### config.mk
export PLATFORM = ihp-sg13g2
export DESIGN_NAME = sample_fetch_unit
export DESIGN_NICKNAME = d
export VERILOG_FILES = /design/src/rtl/neural_pkg.sv /design/src/rtl/sample_fetch_unit_record_fifo.sv /design/src/rtl/sample_fetch_unit.sv
export SDC_FILE = /design/constraint.sdc
export NUM_CORES = 1
export LEC_CHECK = 0
export ABC_CLOCK_PERIOD_IN_PS = 16700
export BUFFER_PORTS_ARGS = -buffer_cell sg13g2_buf_2
export CORE_MARGIN = 25
export CORE_UTILIZATION = 35
export DETAILED_ROUTE_END_ITERATION = 12
export PLACE_DENSITY = 0.49
export REMOVE_ABC_BUFFERS = 1
export SYNTH_ARGS = -nofsm -noshare
export SYNTH_HDL_FRONTEND = slang
export SYNTH_SLANG_ARGS = --single-unit
export TNS_END_PERCENT = 5
### constraint.sdc
create_clock -name clk -period 16.7 [get_ports clk]
set_clock_uncertainty 0.05 [all_clocks]
set_input_delay 3.34 -clock clk [delete_from_list [all_inputs] [get_ports clk]]
set_output_delay 3.34 -clock clk [all_outputs]
set_load 0.01 [all_outputs]
### src/rtl/neural_pkg.sv
// Shared types for the sample fetch path: Q16.16 words, record layout,
// FIFO entry and fetch FSM encoding.
package neural_pkg;

  typedef logic signed [31:0] fixed_t;   // Q16.16

  localparam int REC_WORDS = 5;
  localparam int HDR_WORDS = 2;

  // {target, in3, in2, in1, in0}; in0 lands at bits [31:0]
  typedef struct packed {
    fixed_t       target;
    fixed_t [3:0] in;
  } record_t;

  typedef struct packed {
    record_t rec;
    logic    last;
    logic    fin;
  } fifo_entry_t;

  typedef enum logic [2:0] {
    HDR0, HDR1, IDLE, TRAIN, TEST, DRAIN
  } fetch_state_t;

  // word address of record idx (train and test records share one numbering)
  function automatic logic [15:0] rec_base(input logic [15:0] idx);
    return 16'(HDR_WORDS) + 16'(REC_WORDS) * idx;
  endfunction

endpackage

### src/rtl/sample_fetch_unit_record_fifo.sv
// Synchronous FIFO of assembled records with their last/final flags.
// Push on a full FIFO is accepted only when a pop happens in the same cycle.
module record_fifo
  import neural_pkg::*;
#(
  parameter int DEPTH = 4
) (
  input  logic                     clk,
  input  logic                     rst,
  input  logic                     push,
  input  fifo_entry_t              wdata,
  input  logic                     pop,
  output fifo_entry_t              rdata,
  output logic                     full,
  output logic                     empty,
  output logic [$clog2(DEPTH):0]   count
);

  localparam int AW = $clog2(DEPTH);
  localparam int CW = AW + 1;

  fifo_entry_t   mem [DEPTH];
  logic [AW-1:0] wr_ptr, rd_ptr;
  logic          do_push, do_pop;

  assign empty   = (count == '0);
  assign full    = (count == CW'(DEPTH));
  assign do_pop  = pop && !empty;
  assign do_push = push && (!full || do_pop);
  assign rdata   = mem[rd_ptr];

  // storage array, no reset needed: head is only observed when not empty
  always_ff @(posedge clk)
    if (do_push) mem[wr_ptr] <= wdata;

  // pointers and occupancy
  always_ff @(posedge clk or posedge rst)
    if (rst) begin
      wr_ptr <= '0;
      rd_ptr <= '0;
      count  <= '0;
    end else begin
      if (do_push) wr_ptr <= wr_ptr + AW'(1);
      if (do_pop)  rd_ptr <= rd_ptr + AW'(1);
      count <= count + CW'(do_push) - CW'(do_pop);
    end

endmodule

### src/rtl/sample_fetch_unit.sv
// Sample fetch unit: loads the dataset header, then streams training
// records (EPOCHS passes) or a single test record from word memory into
// a record FIFO presented on a valid/ready port.
module sample_fetch_unit
  import neural_pkg::*;
#(
  parameter int ADDR_W     = 32,
  parameter int FIFO_DEPTH = 4,
  parameter int MAX_OUT    = 2,
  parameter int EPOCHS     = 200
) (
  input  logic              clk,
  input  logic              rst,
  input  logic              start_train,
  input  logic              start_test,
  input  logic [7:0]        test_sel,
  output logic              mem_req,
  output logic [ADDR_W-1:0] mem_addr,
  input  logic              mem_gnt,
  input  logic              mem_rvalid,
  input  logic [31:0]       mem_rdata,
  output logic              hdr_valid,
  output logic [7:0]        num_train,
  output logic [7:0]        num_test,
  output logic              rec_valid,
  input  logic              rec_ready,
  output logic [159:0]      rec_data,
  output logic              rec_last,
  output logic              rec_final,
  output logic              busy,
  output logic              sel_err
);

  localparam int CAP = REC_WORDS * FIFO_DEPTH;   // words the FIFO can absorb

  fetch_state_t state, state_n;

  logic        boot;          // one cycle after reset, so mem_req is 0 in reset
  logic        hdr_issued;    // header word requested, waiting for its data
  logic        train_mode;

  // issue side
  logic [15:0] addr_q;
  logic [2:0]  w_cnt;
  logic [7:0]  r_cnt;
  logic [15:0] e_cnt;
  logic [7:0]  out_cnt;

  // receive side
  logic [2:0]   rx_w;
  logic [7:0]   rx_r;
  logic [15:0]  rx_e;
  fixed_t [3:0] asm_words;

  logic        gnt_ok, can_issue, issue_done;
  logic        w_last, r_last, e_last;
  logic        go_train, go_test, bad_sel;
  logic        rx_active, rx_rec_last, rx_rec_final;
  logic [15:0] inflight;

  logic                       fifo_push, fifo_pop, fifo_full, fifo_empty;
  logic [$clog2(FIFO_DEPTH):0] fifo_count;
  fifo_entry_t                fifo_wdata, fifo_rdata;

  assign gnt_ok   = mem_req && mem_gnt;
  assign w_last   = (w_cnt == 3'd4);
  assign r_last   = (r_cnt == num_train - 8'd1);
  assign e_last   = (e_cnt == 16'(EPOCHS - 1));
  assign issue_done = gnt_ok && w_last && (state == TEST || (r_last && e_last));

  assign go_train = (state == IDLE) && start_train && (num_train != 8'd0);
  assign go_test  = (state == IDLE) && !start_train && start_test && (test_sel < num_test);
  assign bad_sel  = (state == IDLE) && !start_train && start_test && (test_sel >= num_test);

  // Words requested but not yet sitting in the FIFO, plus words the FIFO
  // already holds; one more request is allowed only if that total still fits.
  assign inflight  = 16'(out_cnt) + 16'(rx_w) + 16'(REC_WORDS) * 16'(fifo_count);
  assign can_issue = (out_cnt < 8'(MAX_OUT)) && (inflight < 16'(CAP));

  assign rx_active    = mem_rvalid && (state == TRAIN || state == TEST || state == DRAIN);
  assign rx_rec_last  = train_mode ? (rx_r == num_train - 8'd1) : 1'b1;
  assign rx_rec_final = train_mode ? (rx_rec_last && rx_e == 16'(EPOCHS - 1)) : 1'b1;

  assign fifo_wdata.rec.target = mem_rdata;
  assign fifo_wdata.rec.in     = asm_words;
  assign fifo_wdata.last       = rx_rec_last;
  assign fifo_wdata.fin        = rx_rec_final;
  // credit accounting guarantees a free slot; the full check keeps the head intact regardless
  assign fifo_push = rx_active && (rx_w == 3'd4) && (!fifo_full || fifo_pop);
  assign fifo_pop  = rec_valid && rec_ready;

  assign rec_valid = !fifo_empty;
  assign rec_data  = rec_valid ? fifo_rdata.rec  : '0;
  assign rec_last  = rec_valid && fifo_rdata.last;
  assign rec_final = rec_valid && fifo_rdata.fin;

  assign busy = (state == TRAIN) || (state == TEST) ||
                ((state == DRAIN) && !(out_cnt == 8'd0 && fifo_empty));

  record_fifo #(.DEPTH(FIFO_DEPTH)) u_fifo (
    .clk   (clk),
    .rst   (rst),
    .push  (fifo_push),
    .wdata (fifo_wdata),
    .pop   (fifo_pop),
    .rdata (fifo_rdata),
    .full  (fifo_full),
    .empty (fifo_empty),
    .count (fifo_count)
  );

  // state register
  always_ff @(posedge clk or posedge rst)
    if (rst) state <= HDR0;
    else     state <= state_n;

  // next state and memory request
  always_comb begin
    state_n  = state;
    mem_req  = 1'b0;
    mem_addr = ADDR_W'(addr_q);
    unique case (state)
      HDR0: begin
        mem_req  = boot && !hdr_issued;
        mem_addr = '0;
        if (mem_rvalid) state_n = HDR1;
      end
      HDR1: begin
        mem_req  = !hdr_issued;
        mem_addr = ADDR_W'(1);
        if (mem_rvalid) state_n = IDLE;
      end
      IDLE: begin
        if (go_train)     state_n = TRAIN;
        else if (go_test) state_n = TEST;
      end
      TRAIN, TEST: begin
        mem_req = can_issue;
        if (issue_done) state_n = DRAIN;
      end
      DRAIN: if (out_cnt == 8'd0 && fifo_empty) state_n = IDLE;
      default: state_n = HDR0;
    endcase
  end

  // header load, outstanding count, select-error pulse
  always_ff @(posedge clk or posedge rst)
    if (rst) begin
      boot       <= 1'b0;
      hdr_issued <= 1'b0;
      hdr_valid  <= 1'b0;
      num_train  <= '0;
      num_test   <= '0;
      out_cnt    <= '0;
      sel_err    <= 1'b0;
    end else begin
      boot    <= 1'b1;
      out_cnt <= out_cnt + 8'(gnt_ok) - 8'(mem_rvalid);
      sel_err <= bad_sel;
      if ((state == HDR0 || state == HDR1) && gnt_ok) hdr_issued <= 1'b1;
      if (state == HDR0 && mem_rvalid) begin
        num_train  <= mem_rdata[7:0];
        hdr_issued <= 1'b0;
      end
      if (state == HDR1 && mem_rvalid) begin
        num_test   <= mem_rdata[7:0];
        hdr_issued <= 1'b0;
        hdr_valid  <= 1'b1;
      end
    end

  // address generation: word / record / epoch counters advance per grant
  always_ff @(posedge clk or posedge rst)
    if (rst) begin
      addr_q <= '0;
      w_cnt  <= '0;
      r_cnt  <= '0;
      e_cnt  <= '0;
    end else if (go_train) begin
      addr_q <= 16'(HDR_WORDS);
      w_cnt  <= '0;
      r_cnt  <= '0;
      e_cnt  <= '0;
    end else if (go_test) begin
      addr_q <= rec_base(16'(num_train) + 16'(test_sel));
      w_cnt  <= '0;
    end else if (gnt_ok && (state == TRAIN || state == TEST)) begin
      if (w_last) begin
        w_cnt <= '0;
        if (state == TRAIN && r_last) begin
          r_cnt  <= '0;
          e_cnt  <= e_cnt + 16'd1;
          addr_q <= 16'(HDR_WORDS);
        end else begin
          r_cnt  <= r_cnt + 8'd1;
          addr_q <= addr_q + 16'd1;
        end
      end else begin
        w_cnt  <= w_cnt + 3'd1;
        addr_q <= addr_q + 16'd1;
      end
    end

  // record assembler: gathers in0..in3, fifth word completes the push;
  // its own record/epoch counters derive the last/final flags in return order
  always_ff @(posedge clk or posedge rst)
    if (rst) begin
      rx_w       <= '0;
      rx_r       <= '0;
      rx_e       <= '0;
      train_mode <= 1'b0;
      asm_words  <= '0;
    end else if (go_train || go_test) begin
      rx_w       <= '0;
      rx_r       <= '0;
      rx_e       <= '0;
      train_mode <= go_train;
    end else if (rx_active) begin
      if (rx_w == 3'd4) begin
        rx_w <= '0;
        if (rx_rec_last) begin
          rx_r <= '0;
          rx_e <= rx_e + 16'd1;
        end else begin
          rx_r <= rx_r + 8'd1;
        end
      end else begin
        asm_words[rx_w[1:0]] <= mem_rdata;
        rx_w <= rx_w + 3'd1;
      end
    end

endmodule

* Word level (Yosys, flattened, before mapping)
Memory sizes are Yosys's and may differ from the RTL's.
Index checks and enable logic that the tools add are counted.
** Word-level totals
- Input bits :: 47
- Memories :: 1
- Output and inout bits :: 215
- Bits in registers :: 237
- Memory bits (writable) :: 648
- Logic and storage cells :: 181
** Memories
- u_fifo.mem :: depth 4, width 162, rd ports 1, clocked after Yosys merged registers in 0, write ports 1, line sample_fetch_unit_record_fifo.sv:22 : fifo_entry_t mem [DEPTH];
** Operators by class
- Eq/ne operators :: 18
- Reductions and logical operators :: 61
- $mul :: 2
- Muxes and demuxes :: 50
- Order comparisons :: 6
- Bitwise gates (word level) :: 2
- $add $sub $neg :: 18
** Operators with widths (count)
- 16-bit 2-to-1 mux :: 14
- 160-bit 2-to-1 mux :: 1
- 128-bit bitwise mux :: 1
- 8-bit 2-to-1 mux :: 9
- 32-bit demux with 2-bit select :: 1
- 16-bit by 1-bit adder with 16-bit output, second input constant :: 3
- 3-bit 2-to-1 mux :: 13
- 16-bit by 8-bit == test with 1-bit output, second input constant :: 2
- 32-bit 2-to-1 mux :: 1
- 16-bit case mux with 2 select lines :: 1
- 1-bit logical AND :: 29
- 8-bit by 1-bit adder with 8-bit output, second input constant :: 2
- 8-bit == test :: 2
- 3-bit == test, second input constant :: 5
- 3-bit case mux with 5 select lines :: 1
- 2-bit by 12-bit adder with 13-bit output, first input constant :: 1
- 3-bit by 9-bit multiplier with 12-bit output, first input constant :: 1
- 2-bit nonzero test :: 6
- 9-bit by 6-bit adder with 10-bit output :: 1
- 10-bit by 5-bit less-than comparator with 1-bit output, second input constant :: 1
- 8-bit by 3-bit adder with 9-bit output :: 1
- 8-bit by 8-bit adder with 9-bit output :: 1
- 3-bit AND reduction :: 3
- 8-bit by 1-bit adder with 8-bit output :: 1
- other kinds (30) :: 56

* Depth between registers and ports, before layout
Gate-level depths: netlist of the first run.
- Word-level depth :: 10
- Gate-level depth with buffers :: 18
- Gate-level depth less buffers :: 11

* Hierarchy
A second synthesis of the first run with hierarchy kept.
** Unflattened totals
- Cells, all modules :: 3079
- Area total of the unflattened synthesis :: 78695.2 um^2
** Modules (own cells, without submodules)
- record_fifo :: times used 1, cells each 1626, area an instance 54132.6 um^2, seq. area each 32087.7 um^2
- sample_fetch_unit :: times used 1, cells each 1453, area an instance 24562.6 um^2, seq. area each 11267.4 um^2

* Worst setup path after synthesis of the first run
No wires, ideal clock.
- Kind :: input-to-reg
- From :: input port test_sel[0]
- To :: register addr_q[11]
- Buffers on the path :: 5
- Stages :: 16
- Arrival :: 5.024 ns
- Setup time :: 0.122 ns
- Path slack :: 11.504 ns
- Data required time :: 16.528 ns
- Path through :: buf_8 > and3_1 > buf_8 > nor3_1 > a21o_1 > a221oi_1 > buf_2 > xor2_1 > buf_2 > nand3_1 > and3_1 > a221oi_1 > and4_1 > buf_8 > nor3_2 > mux2_1
** On the way
- Longest elaborated chain between the ends :: 5
** Ends and longest elaborated chain
- start, declared :: line sample_fetch_unit.sv:16 : input logic [7:0] test_sel,
- 8-bit by 8-bit adder with 9-bit output :: line sample_fetch_unit.sv:185 : addr_q <= rec_base(16'(num_train) + 16'(test_sel));
- 3-bit by 9-bit multiplier with 12-bit output :: line neural_pkg.sv:28 : return 16'(HDR_WORDS) + 16'(REC_WORDS) * idx;
- 2-bit by 12-bit adder with 13-bit output :: line neural_pkg.sv:28
- 16-bit 2-to-1 mux :: line sample_fetch_unit.sv:184 : end else if (go_test) begin
- 16-bit 2-to-1 mux :: line sample_fetch_unit.sv:179 : end else if (go_train) begin
- end signal, assigned :: line sample_fetch_unit.sv:180 : addr_q <= 16'(HDR_WORDS);
- end signal, assigned :: line sample_fetch_unit.sv:185
- end signal, assigned :: line sample_fetch_unit.sv:193 : addr_q <= 16'(HDR_WORDS);
- end, declared :: line sample_fetch_unit.sv:43 : logic [15:0] addr_q;
Parallel ways exist; a longest one is shown, timed or not.
A chain may end at the register's enable or synchronous reset.

* Final worst setup path of the first run
- From :: register u_fifo.rd_ptr[0]
- To :: output port rec_data[90]
** On the way
- Longest elaborated chain between the ends :: 2
** Ends and longest elaborated chain
- start, declared :: line sample_fetch_unit_record_fifo.sv:23 : logic [AW-1:0] wr_ptr, rd_ptr;
- start signal, assigned :: line sample_fetch_unit_record_fifo.sv:44 : if (do_pop) rd_ptr <= rd_ptr + AW'(1);
- memory 4 x 162 bit
- 160-bit 2-to-1 mux :: line sample_fetch_unit.sv:93 : assign rec_data = rec_valid ? fifo_rdata.rec : '0;
- end, declared :: line sample_fetch_unit.sv:27 : output logic [159:0] rec_data,
Every way passes these cells.

==> summary.md, run 1 <==
| Metric | Value |
|---|---|
| Worst path bufs/invs | `8` |
| Syn avg cell area | `around 23 um2` |
| Placed insts | `4053` |
| Grt total ovfl | `0` |
| P&R area growth vs syn | `13.62%` |
| Share of cells above drive strength 1 | `0.09393` |
| Peak supply drop | `1.499 mV` |
| Final period util | `0.4018` |
| Vias per inst | `5.987` |
| Hold WC Path Type | `register to register` |
| Initial antenna violation count | `0` |
| Worst-margin pin slew | `1153 ps` |
| Max H-tree Level | `4` |
| Clock latency at the later pin of the worst-skew pair | `370 ps` |
| Area of the mapped netlist | `78030 um2` |
| # rows | `124` |
| PD cells | `85.56 nW/um2` |
| Kind of cell adding the most delay to the critical path | `buffers and inverters` |
| Cells on worst reg2reg path | `14` |
| CP max stage cell | `buf_1` |
| Post-cts sizing count | `0` |
| Commonest non-fill, non-tap cell in the layout | `dfrbpq_1` |
| Ys Warns | `1` |
| Setup TNS | `0 ps` |
| Static Leak | `slightly below 9000 nW` |
| Top post-synthesis cells by area | `dfrbpq_1 (56%), mux2_1 (18%), mux4_1 (8.0%)` |
| Final Hold Vio Count | `0` |
| Fin. max-slew vios | `0` |
| Sequential Area | `43360 um2` |
| Final Core Density | `0.4013` |
| Area of the die | `272700 um2` |
| Most used cell, CP | `buf_1` |
| I/O Pins | `262` |
| Routed len/inst | `35.46 um` |
| First-pass GRT wire length | `219800 um` |
| Clk slew on worst S/H paths | `30 ps` |
| Failing checks | `max-fanout violations` |
| Fill cell count | `roughly 13000` |
| RSZ-0062 raised after global routing | `false` |
| CP Class | `register to primary output` |
| Peak Freq | `about 0.15 GHz` |
| Final wirelength | `roughly 150000 um` |
| Final cell count without fillers | `4184` |
| Core area | `220900 um2` |
| Initial DRC Count | `a little under 1000` |
| CP Cell Sequence | `buf_1 > buf_1 > buf_1 > buf_1 > buf_1 > buf_1 > buf_1 > mux4_1 > nor2b_1 > buf_2` |
| Tmin final | `~6700 ps` |
| Startpoint Class | `register` |
| Worst-path maximum fanout | `8` |
| Multi-input combinational cell area | `29970 um2` |
| Most frequent cells in the layout | `dfrbpq_1 (885), mux2_1 (795), tiehi (649)` |
| DR DRC count | `0` |
| Pins over their fanout limit | `1` |
| R2R Setup Slk | `13220 ps` |
| Synthesized flop and latch total | `885` |
| Die height | `around 520 um` |
| CP Depth | `10` |
| Root Buffer | `buf_16` |
| Critical Path AT | `3320 ps` |
| Post-DP Area | `roughly 83000 um2` |
| Synth unique cells | `39` |
| Register area share after synthesis | `0.5556` |
| Vias in the first global route | `28130` |
| Global-route usage over all layers | `0.06942` |
| Critical Path Sink Type | `primary output` |
| Tap cells | `0` |
| Overall die width | `approximately 520 um` |
| CTS Hold Bufs | `0` |
| Largest net degree at the start of global routing | `17` |
| CP peak stage delay | `420 ps` |
| Vias | `25050` |
| Slew HR | `0.5404` |
| CTS sink cnt | `just under 900` |
| CP required | `13310 ps` |
| Cells after Synth | `3328` |
| Final GP Congestion | `around 0.52` |
| Ant diodes | `0` |
| CTS tree | `built` |
| # nets final | `4230` |
| Initial Util | `0.3532` |
| Status | `complete, but fails checks` |
| Setup violators final | `0` |
| # port buffers | `245` |
| Clock Path Buffers | `3` |
| DRT antenna net count | `0` |
| Fin area | `between 80000 and 90000 um2` |
| Number of CTS-inserted buffers | `128` |
| Dpl hpwl | `about 110000 um` |
| Leading area contributor after synthesis | `dfrbpq_1` |
| Pre-Repair DR Iteration Count | `4` |
| Total of max-cap violations | `0` |
| Yosys top cell area share | `0.5556` |
| Postcts setup bufs | `0` |
| Top FF cell, synth | `dfrbpq_1` |
| Hold path depth | `1` |
## routing by layer
layer   track usage  up-vias  routed length (um)
Metal1            -    13490                   -
Metal5            0        -                   0
Metal2       0.1509    11450               72740
Metal3       0.1282      105               75150
Metal4   0.00003031        0                 493
## cell usage after synthesis, types with 7 or more instances
master      n
nor2_1    103
a221oi_1   15
dfrbpq_1  885
a22oi_1    25
mux4_1    163
or2_1      16
nand4_1    25
nand2b_1   34
nand3_1    51
a21oi_1    45
mux2_1    795
buf_2      91
nand2_1    73
buf_4      48
nor3_1     38
a21o_1     18
xor2_1     26
nor2b_1   195
buf_8      17
or4_1       8
nand2_2     7
nor4_1     19
and3_1     12
xnor2_1    56
and2_1     26
o21ai_1   129
buf_1     323
nand3b_1   14
inv_1      44
## area by class of cell
cell class,count,share of cell area
Clock buffer,129,0.06600
Clock inverter,2,0.0001433
Inverter,44,0.002701
Multi-Input combinational cell,1914,0.3381
Sequential cell,885,0.4890
Tie cell,665,0.05444
Timing Repair Buffer,545,0.04963
## registers in the layout, indices dropped and copies added, names as in the netlist, 8 cells and up
signal,cells
rx_e,16
num_test,8
rx_r,8
r_cnt,8
u_fifo.mem,648
out_cnt,8
addr_q,16
asm_words,128
e_cnt,16
num_train,8
## final timing paths
path,from,endpoint
setup / recovery,u_fifo.rd_ptr[0]$_DFFE_PP0P_,rec_data[90]
hold / removal,hdr_valid$_DFFE_PP0P_,hdr_valid$_DFFE_PP0P_
setup reg to reg,state[2]$_DFFE_PP0P_,u_fifo.mem[0][66]$_DFFE_PP_
min in group asynchronous,rst,boot$_DFF_PP0_
hold reg to reg,hdr_valid$_DFFE_PP0P_,hdr_valid$_DFFE_PP0P_
max in group asynchronous,rst,asm_words[119]$_DFFE_PP0P_
## power by group
part	internal [W]	switching, W	total [W]
sequential	0.00372	0.000315	0.00403
combinational	0.00104	0.000746	0.00179
clock	0.00112	0.000632	0.00176
## cell families after synthesis
logic type             count (synthesis)  synth area share
AND/OR/NAND/NOR                      638           0.07424
flip-flops                           885            0.5556
AO/OA/AOI/OAI                        236           0.03017
other                                  2         0.0001860
XOR/XNOR                              82           0.01525
buffers and inverters                527           0.06008
multiplexers                         958            0.2644
## stage by stage
stage	hold slack, ps	setup slack [ps]	power, W
detailed placement	227.2	10230	0.005885
floorplan	209.0	4382	0.005917
CTS	234.6	9766	0.007646
global route	245.2	9615	0.007906
global placement	221.3	10340	0.005883
finish	231.4	9990	0.007585
Power figures use the tool's default switching activity.
==> run 2, diff against run 1 <==
ABC_CLOCK_PERIOD_IN_PS = 6400   (was 16700)
clock period = 6.4 ns   (was 16.7 ns; I/O delays follow)
==> run 2 against run 1 <==
  * The run still ends with max-fanout violations unresolved
  * Critical path type unchanged
  * Routed wire length is essentially flat
  * Core utilization grew 0.052 points
  * Sequential power grew to 2.6 times the previous value
  * First-iteration DRC count grew 0.20%
  * Worst hold slack lost 4.5 ps
  * Critical path depth shrank 2
  * Cell area grew 0.13%
  * Clock power grew to 2.6 times the previous value
  * Combinational power grew to 2.6 times the previous value
  * Count of clock-buffer cells in the layout grew 1
==> summary.md, run 2 (synthesis gave the netlist of run 1 again) <==
| Metric | Value |
|---|---|
| CP Cell Sequence | `buf_1 > buf_1 > buf_1 > buf_1 > buf_1 > mux4_1 > nor2b_1 > buf_2` |
| Final wirelength | `148400 um (about the same)` |
| Area of the die | `272700 um2 (unchanged)` |
| Fill cell count | `13000 (-0.085%)` |
| Final GP Congestion | `0.5154 (-0.12%)` |
| Failing checks | `max-fanout violations` |
| DR DRC count | `0 (unchanged)` |
| Most frequent cells in the layout | `dfrbpq_1 (885), mux2_1 (795), tiehi (649)` |
| Pre-Repair DR Iteration Count | `4 (unchanged)` |
| Status | `complete, but fails checks` |
| Global-route usage over all layers | `0.06938 (about the same)` |
| Vias in the first global route | `27890 (-0.87%)` |
| Reg2reg end | `u_fifo.mem[0][79]$_DFFE_PP_` |
| CTS sink cnt | `885 (unchanged)` |
| Clk slew on worst S/H paths | `30 ps (about the same)` |
| Clock share of power | `0.232 (about the same)` |
| Max H-tree Level | `4 (unchanged)` |
| Postcts setup bufs | `0 (unchanged)` |
| Peak Freq | `between 0.2 and 0.3 GHz` |
| Setup violators final | `0 (unchanged)` |
| NetSw | `0.004421 W (+160%)` |
| Worst-margin pin slew | `1275 ps (+122.2 ps)` |
| Tap cells | `0 (unchanged)` |
| RSZ-0062 raised after global routing | `false` |
| Die height | `522.2 um (unchanged)` |
| PD cells | `223.0 nW/um2 (+160%)` |
| Initial Util | `0.3532 (unchanged)` |
| Clock latency at the later pin of the worst-skew pair | `370 ps (about the same)` |
| Final period util | `0.6123` |
| Overall die width | `522.2 um (unchanged)` |
| Hold path depth | `1 (unchanged)` |
| I/O Pins | `262 (unchanged)` |
| Net Sw Frac | `0.2233 (about the same)` |
| CP peak stage delay | `330 ps (-90 ps)` |
| Clock Path Buffers | `3 (unchanged)` |
| Initial antenna violation count | `0 (unchanged)` |
| Total of max-cap violations | `0 (unchanged)` |
| Ant diodes | `0 (unchanged)` |
| Post-cts sizing count | `0 (unchanged)` |
| Fin area | `88780 um2 (+0.13%)` |
| Largest regs | `u_fifo.mem: 648 flops, asm_words: 128 flops` |
| P&R area growth vs syn | `13.77%` |
| # nets final | `4242 (+0.28%)` |
| Worst reg2reg path startpoint | `state[1]$_DFFE_PP0P_` |
| Critical Path Sink Type | `primary output` |
| Cells on worst reg2reg path | `14 (unchanged)` |
| R2R Setup Slk | `3270 ps (-9950 ps)` |
| Initial DRC Count | `982 (+0.20%)` |
| Slew HR | `0.4916 (-0.04875)` |
| CTS tree | `built` |
| Critical Path AT | `2590 ps (-730 ps)` |
| Setup TNS | `0 ps (unchanged)` |
| Pins over their fanout limit | `1 (unchanged)` |
| Hold WC Path Type | `register to register` |
| Grt total ovfl | `0 (unchanged)` |
| # rows | `124 (unchanged)` |
| Cell-internal power | `0.01537 W (+160%)` |
| Static Leak | `8817 nW (-0.14%)` |
| CP required | `5070 ps (-8240 ps)` |
| Core area | `220900 um2 (unchanged)` |
| First-pass GRT wire length | `218900 um (-0.43%)` |
| Reg power frac | `0.531 (about the same)` |
| DRT antenna net count | `0 (unchanged)` |
| Number of CTS-inserted buffers | `128 (unchanged)` |
| Worst-path maximum fanout | `8 (unchanged)` |
| Root Buffer | `buf_16` |
| CP Class | `register to primary output` |
| Share of cells above drive strength 1 | `0.09487 (+0.0009456)` |
| Final Hold Vio Count | `0 (unchanged)` |
| Post-DP Area | `82900 um2 (+0.13%)` |
| Power share of the combinational group | `0.237 (about the same)` |
| Vias per inst | `5.983 (about the same)` |
| # port buffers | `245 (unchanged)` |
| Multi-input combinational cell area | `29980 um2 (about the same)` |
| Max FFs per register | `648 (unchanged)` |
| Largest net degree at the start of global routing | `17 (unchanged)` |
| Sequential Area | `43360 um2 (unchanged)` |
| CP max stage cell | `buf_1` |
| Biggest register | `u_fifo.mem` |
| Commonest non-fill, non-tap cell in the layout | `dfrbpq_1` |
| Routed len/inst | `35.37 um (-0.25%)` |
| Fin. max-slew vios | `0 (unchanged)` |
| Hold_sp | `hdr_valid$_DFFE_PP0P_` |
| CTS Hold Bufs | `0 (unchanged)` |
| Startpoint Class | `register` |
| Dpl hpwl | `110300 um (-1.2%)` |
| Peak supply drop | `7.378 mV (+390%)` |
| Most used cell, CP | `buf_1` |
| Hold Path End | `hdr_valid$_DFFE_PP0P_` |
| Tmin final | `3919 ps` |
| Vias | `25100 (+0.21%)` |
==> run 2: per-stage QoR <==
step | total power (W) | cells | worst slack (ps) | hold slack (ps) | utilization
floorplan | 0.01544 | 3508 | -3858 | 209.0 | -
global placement | 0.01535 | 4065 | 1831 | 222.6 | 0.3752
detailed placement | 0.01536 | 4065 | 2370 | 226.6 | 0.3752
CTS | 0.01998 | 4195 | 2294 | 231.2 | 0.4018
global route | 0.02067 | 4195 | 2156 | 247.6 | 0.4018
finish | 0.01980 | 4195 | 2481 | 226.9 | 0.4018
==> run 2: layout make-up <==
type,instances,area share
Timing Repair Buffer,557,0.05063
Inverter,44,0.002698
Tie cell,665,0.05437
Clock buffer,130,0.06618
Sequential cell,885,0.4884
Multi-Input combinational cell,1914,0.3378
==> run 2: worst max path at each step <==
| stage | from | end | slack, ps | cells past startpoint |
|---|---|---|---|---|
| 2_1_floorplan | mem_rvalid | u_fifo.mem[0][100]$_DFFE_PP_ | -3860 | 7 |
| 3_3_place_gp | mem_rvalid | asm_words[13]$_DFFE_PP0P_ | 1830 | 5 |
| 3_5_place_dp | mem_rvalid | u_fifo.mem[0][126]$_DFFE_PP_ | 2370 | 12 |
| 4_1_cts | u_fifo.rd_ptr[1]$_DFFE_PP0P_ | rec_data[20] | 2290 | 8 |
| 5_1_grt | u_fifo.rd_ptr[1]$_DFFE_PP0P_ | rec_data[20] | 2160 | 8 |
| 6_report | u_fifo.rd_ptr[1]$_DFFE_PP0P_ | rec_data[20] | 2480 | 8 |
==> run 2: power by group through the flow <==
stage               combinational, W  clock [W]  sequential (W)
floorplan                    0.00484          0          0.0106
global placement             0.00474          0          0.0106
detailed placement           0.00476          0          0.0106
CTS                          0.00478    0.00465          0.0105
global route                 0.00513    0.00486          0.0107
finish                       0.00470    0.00459          0.0105
==> run 2: metal layers <==
| layer | part of all wire | vias up | routed length (um) | GRT usage |
|---|---|---|---|---|
| Metal4 | 0.0052 | 2 | 767 | 0 |
| Metal2 | 0.50 | 11440 | 73990 | 0.1529 |
| Metal1 | - | 13530 | - | - |
| Metal5 | 0.000094 | - | 14 | 0 |
| Metal3 | 0.50 | 129 | 73620 | 0.1265 |
==> run 2: critical path, delay by kind of cell (launching register included) <==
family / cells / cell delay (ps)
simple gates: 1 / 120
buf+inv: 6 / 1630
flops: 1 / 310
mux: 1 / 160
==> run 3, diff against run 2 <==
ABC_AREA = 1   (was unset)
ABC_CLOCK_PERIOD_IN_PS = 4110   (was 6400)
clock period = 4.11 ns   (was 6.4 ns; I/O delays follow)
==> run 3 against run 2 <==
  * The flow still finishes with violations (max-fanout violations)
  * Combinational power rose by 59%
  * Routed wire length rose by 12%
  * Synthesized cell count rose by 48%
  * Final cell count rose by 46%
  * Highest routed layer is now Metal4
==> summary.md, run 3 <==
| Metric | Value |
|---|---|
| Fill cell count | `13600 (+4.6%)` |
| Total of max-cap violations | `0 (unchanged)` |
| Setup violators final | `0 (unchanged)` |
| CTS Hold Bufs | `0 (unchanged)` |
| Worst-margin pin slew | `810.6 ps (-464.1 ps)` |
| Largest net degree at the start of global routing | `17 (unchanged)` |
| Commonest non-fill, non-tap cell in the layout | `o21ai_1` |
| Pins over their fanout limit | `1 (unchanged)` |
| Postcts setup bufs | `0 (unchanged)` |
| R2R Setup Slk | `1250 ps (-2020 ps)` |
| Dpl ws | `979.6 ps (-1390 ps)` |
| Slew HR | `0.6767 (+0.1851)` |
| CTS tree | `built` |
| Peak Freq | `0.3253 GHz` |
| Top post-synthesis cells by area | `dfrbpq_1 (56%), o21ai_1 (12%), nand2_1 (8.7%)` |
| Setup TNS | `0 ps (unchanged)` |
| Hold_sp | `w_cnt[2]$_DFFE_PP0P_` |
| P&R area growth vs syn | `17.58%` |
| Hold WC Path Type | `register to register` |
| DRT antenna net count | `0 (unchanged)` |
| Yosys top cell area share | `0.5607 (+0.005081)` |
| # rows | `123 (-0.81%)` |
| Synthesized flop and latch total | `885 (unchanged)` |
| PD cells | `309.3 nW/um2 (+39%)` |
| Peak supply drop | `10.34 mV (+40%)` |
| Status | `complete, but fails checks` |
| Number of CTS-inserted buffers | `128 (unchanged)` |
| Hold path depth | `1 (unchanged)` |
| Tap cells | `0 (unchanged)` |
| CP peak stage delay | `610 ps (+280 ps)` |
| Routed len/inst | `27.16 um (-23%)` |
| Max H-tree Level | `4 (unchanged)` |
| Final cell count without fillers | `6140 (+46%)` |
| Worst reg2reg path startpoint | `state[0]$_DFFE_PP0P_` |
| Failing checks | `max-fanout violations` |
| Max FFs per register | `648 (unchanged)` |
| First-pass GRT wire length | `250600 um (+15%)` |
| Ant diodes | `0 (unchanged)` |
| CP max stage cell | `nor2_1` |
| Fin. max-slew vios | `0 (unchanged)` |
| Most frequent cells in the layout | `o21ai_1 (1036), nand2_1 (927), dfrbpq_1 (885)` |
| Final GP Congestion | `0.4969 (-3.6%)` |
| Final period util | `0.7479` |
| Area of the mapped netlist | `77320 um2 (-0.91%)` |
| Leading area contributor after synthesis | `dfrbpq_1` |
| Initial Util | `0.3543 (+0.001086)` |
| Grt total ovfl | `0 (unchanged)` |
| Root Buffer | `buf_16` |
| Kind of cell adding the most delay to the critical path | `simple AND/OR/NAND/NOR gates` |
| Die height | `520.0 um (-0.41%)` |
| CP Launch Point | `u_fifo.count[2]$_DFF_PP0_` |
| Worst-path maximum fanout | `8 (unchanged)` |
| Share of cells above drive strength 1 | `0.07932 (-0.01556)` |
| CP Class | `register to primary output` |
| I/O Pins | `262 (unchanged)` |
| Synth unique cells | `36 (-7.7%)` |
| # nets final | `6187 (+46%)` |
| Dpl hpwl | `128000 um (+16%)` |
| Final Hold Vio Count | `0 (unchanged)` |
| CTS sink cnt | `885 (unchanged)` |
| Biggest register | `u_fifo.mem` |
| Startpoint Class | `register` |
| Clock latency at the later pin of the worst-skew pair | `370 ps (about the same)` |
| Top FF cell, synth | `dfrbpq_1` |
| Initial antenna violation count | `0 (unchanged)` |
| Pre-Repair DR Iteration Count | `5 (+1)` |
| Register area share after synthesis | `0.5607 (+0.005081)` |
| CP Cell Sequence | `nand2b_2 > nor2_1 > buf_2 > buf_1 > a21oi_1 > buf_2` |
| Clk slew on worst S/H paths | `30 ps (about the same)` |
| Overall die width | `520.0 um (-0.41%)` |
| Largest regs | `u_fifo.mem: 648 flops, asm_words: 128 flops` |
| Tot Pwr | `0.02812 W (+42%)` |
| Clock Path Buffers | `3 (unchanged)` |
| Cells after Synth | `4941 (+48%)` |
| Reg2reg end | `u_fifo.mem[1][99]$_DFFE_PP_` |
| Most used cell, CP | `buf_2` |
| Post-synth top cells | `o21ai_1 (1036), nand2_1 (927), dfrbpq_1 (885)` |
| Core area | `218300 um2 (-1.2%)` |
| CP required | `3240 ps (-1830 ps)` |
| Static Leak | `8355 nW (-5.2%)` |
| Critical Path AT | `2200 ps (-390 ps)` |
| Fin worst setup slack | `1036 ps (-1445 ps)` |
| Global-route usage over all layers | `0.07808 (+0.008699)` |
| Critical Path Sink Type | `primary output` |
| Cells on worst reg2reg path | `13 (-1)` |
| Post-cts sizing count | `0 (unchanged)` |
| Initial DRC Count | `1243 (+27%)` |
| Worst path bufs/invs | `3 (-3)` |
| Hold Path End | `w_cnt[2]$_DFFE_PP0P_` |
| Syn avg cell area | `15.65 um2 (-33%)` |
| DR DRC count | `0 (unchanged)` |
| Placed insts | `6010 (+48%)` |
| Area of the die | `270400 um2 (-0.82%)` |
| RSZ-0062 raised after global routing | `false` |
| Final wirelength | `166800 um (+12%)` |
| Vias in the first global route | `35660 (+28%)` |
| Tmin final | `3074 ps` |
| Vias per inst | `5.561 (-7.1%)` |
| Ys Warns | `1 (unchanged)` |
| # port buffers | `245 (unchanged)` |
| Vias | `34140 (+36%)` |
| Count leader, synth | `o21ai_1` |
| Worst hold margin | `214.5 ps (-12.38 ps)` |
-- run 3: changes by cell type in the layout (fill, tap and decap cells not counted), moves of 191 or more --
| cell | change |
|---|---|
| a21oi_1 | +324 |
| buf_1 | +191 |
| inv_1 | +420 |
| mux2_1 | -794 |
| nand2_1 | +854 |
| nand2b_1 | +299 |
| o21ai_1 | +907 |
-- run 3: per-layer routing --
metal   vias up  global-route usage  wire (um)
Metal1    18470                   -          -
Metal2    15430              0.1723      83510
Metal4        0           0.0004714       1591
Metal3      247              0.1418      81690
Metal5        -                   0          0
-- run 3: worst max-delay path by stage --
stage	endpoint	cells past startpoint	slack (ps)
after floorplan	rec_data[0]	3	-4890
after global placement	rx_e[13]$_DFFE_PP0P_	22	1010
after detailed placement	u_fifo.mem[1][35]$_DFFE_PP_	10	980
after CTS	rec_data[51]	6	680
after global routing	rec_data[51]	6	500
final	rec_data[51]	6	1040
-- run 3: stage by stage --
step                cell area (um2)  utilization
floorplan                     78840            -
global placement              85040       0.3896
detailed placement            85040       0.3896
CTS                           90920       0.4166
global route                  90920       0.4166
finish                        90920       0.4166
-- run 3: where the power goes --
part | internal [W] | switching [W] | total, W
Combinational | 0.00258 | 0.00488 | 0.00746
Sequential | 0.0130 | 0.000456 | 0.0135
Clock | 0.00457 | 0.00260 | 0.00717
Total | 0.0202 | 0.00793 | 0.0281
-- run 3: final cells by class --
class / instances / area [um2] / share of cell area
clock buffer: 130 / 5875 / 0.06462
tie: 665 / 4826 / 0.05308
timing repair buffer: 774 / 6207 / 0.06827
inverter: 478 / 2658 / 0.02924
sequential: 885 / 43360 / 0.4769
multi-input combinational: 3208 / 28000 / 0.3079
-- run 3: cell families (layout without fill, tap and decap cells) --
group / Yosys count / in the layout / synth area share
AOI/OAI and AO/OA: 1424 / 1424 / 0.1678
DFF: 885 / 885 / 0.5607
muxes: 1 / 1 / 0.0002346
and+or+nand+nor: 1692 / 1692 / 0.1770
xor gates and xnor gates: 91 / 91 / 0.01708
other: 2 / 665 / 0.0001877
buffers and inverters: 846 / 1382 / 0.07704
-- run 3: worst register-to-register path, stage delays in order (launching register included) --
cell	delay [ps]
dfrbpq_1	260
inv_2	90
nor3_1	220
nor2_2	160
nand2_1	70
nand2_2	70
nor2_1	180
nand2_1	240
nor2b_2	120
nand2_1	480
buf_2	290
buf_1	210
buf_1	180
o21ai_1	100
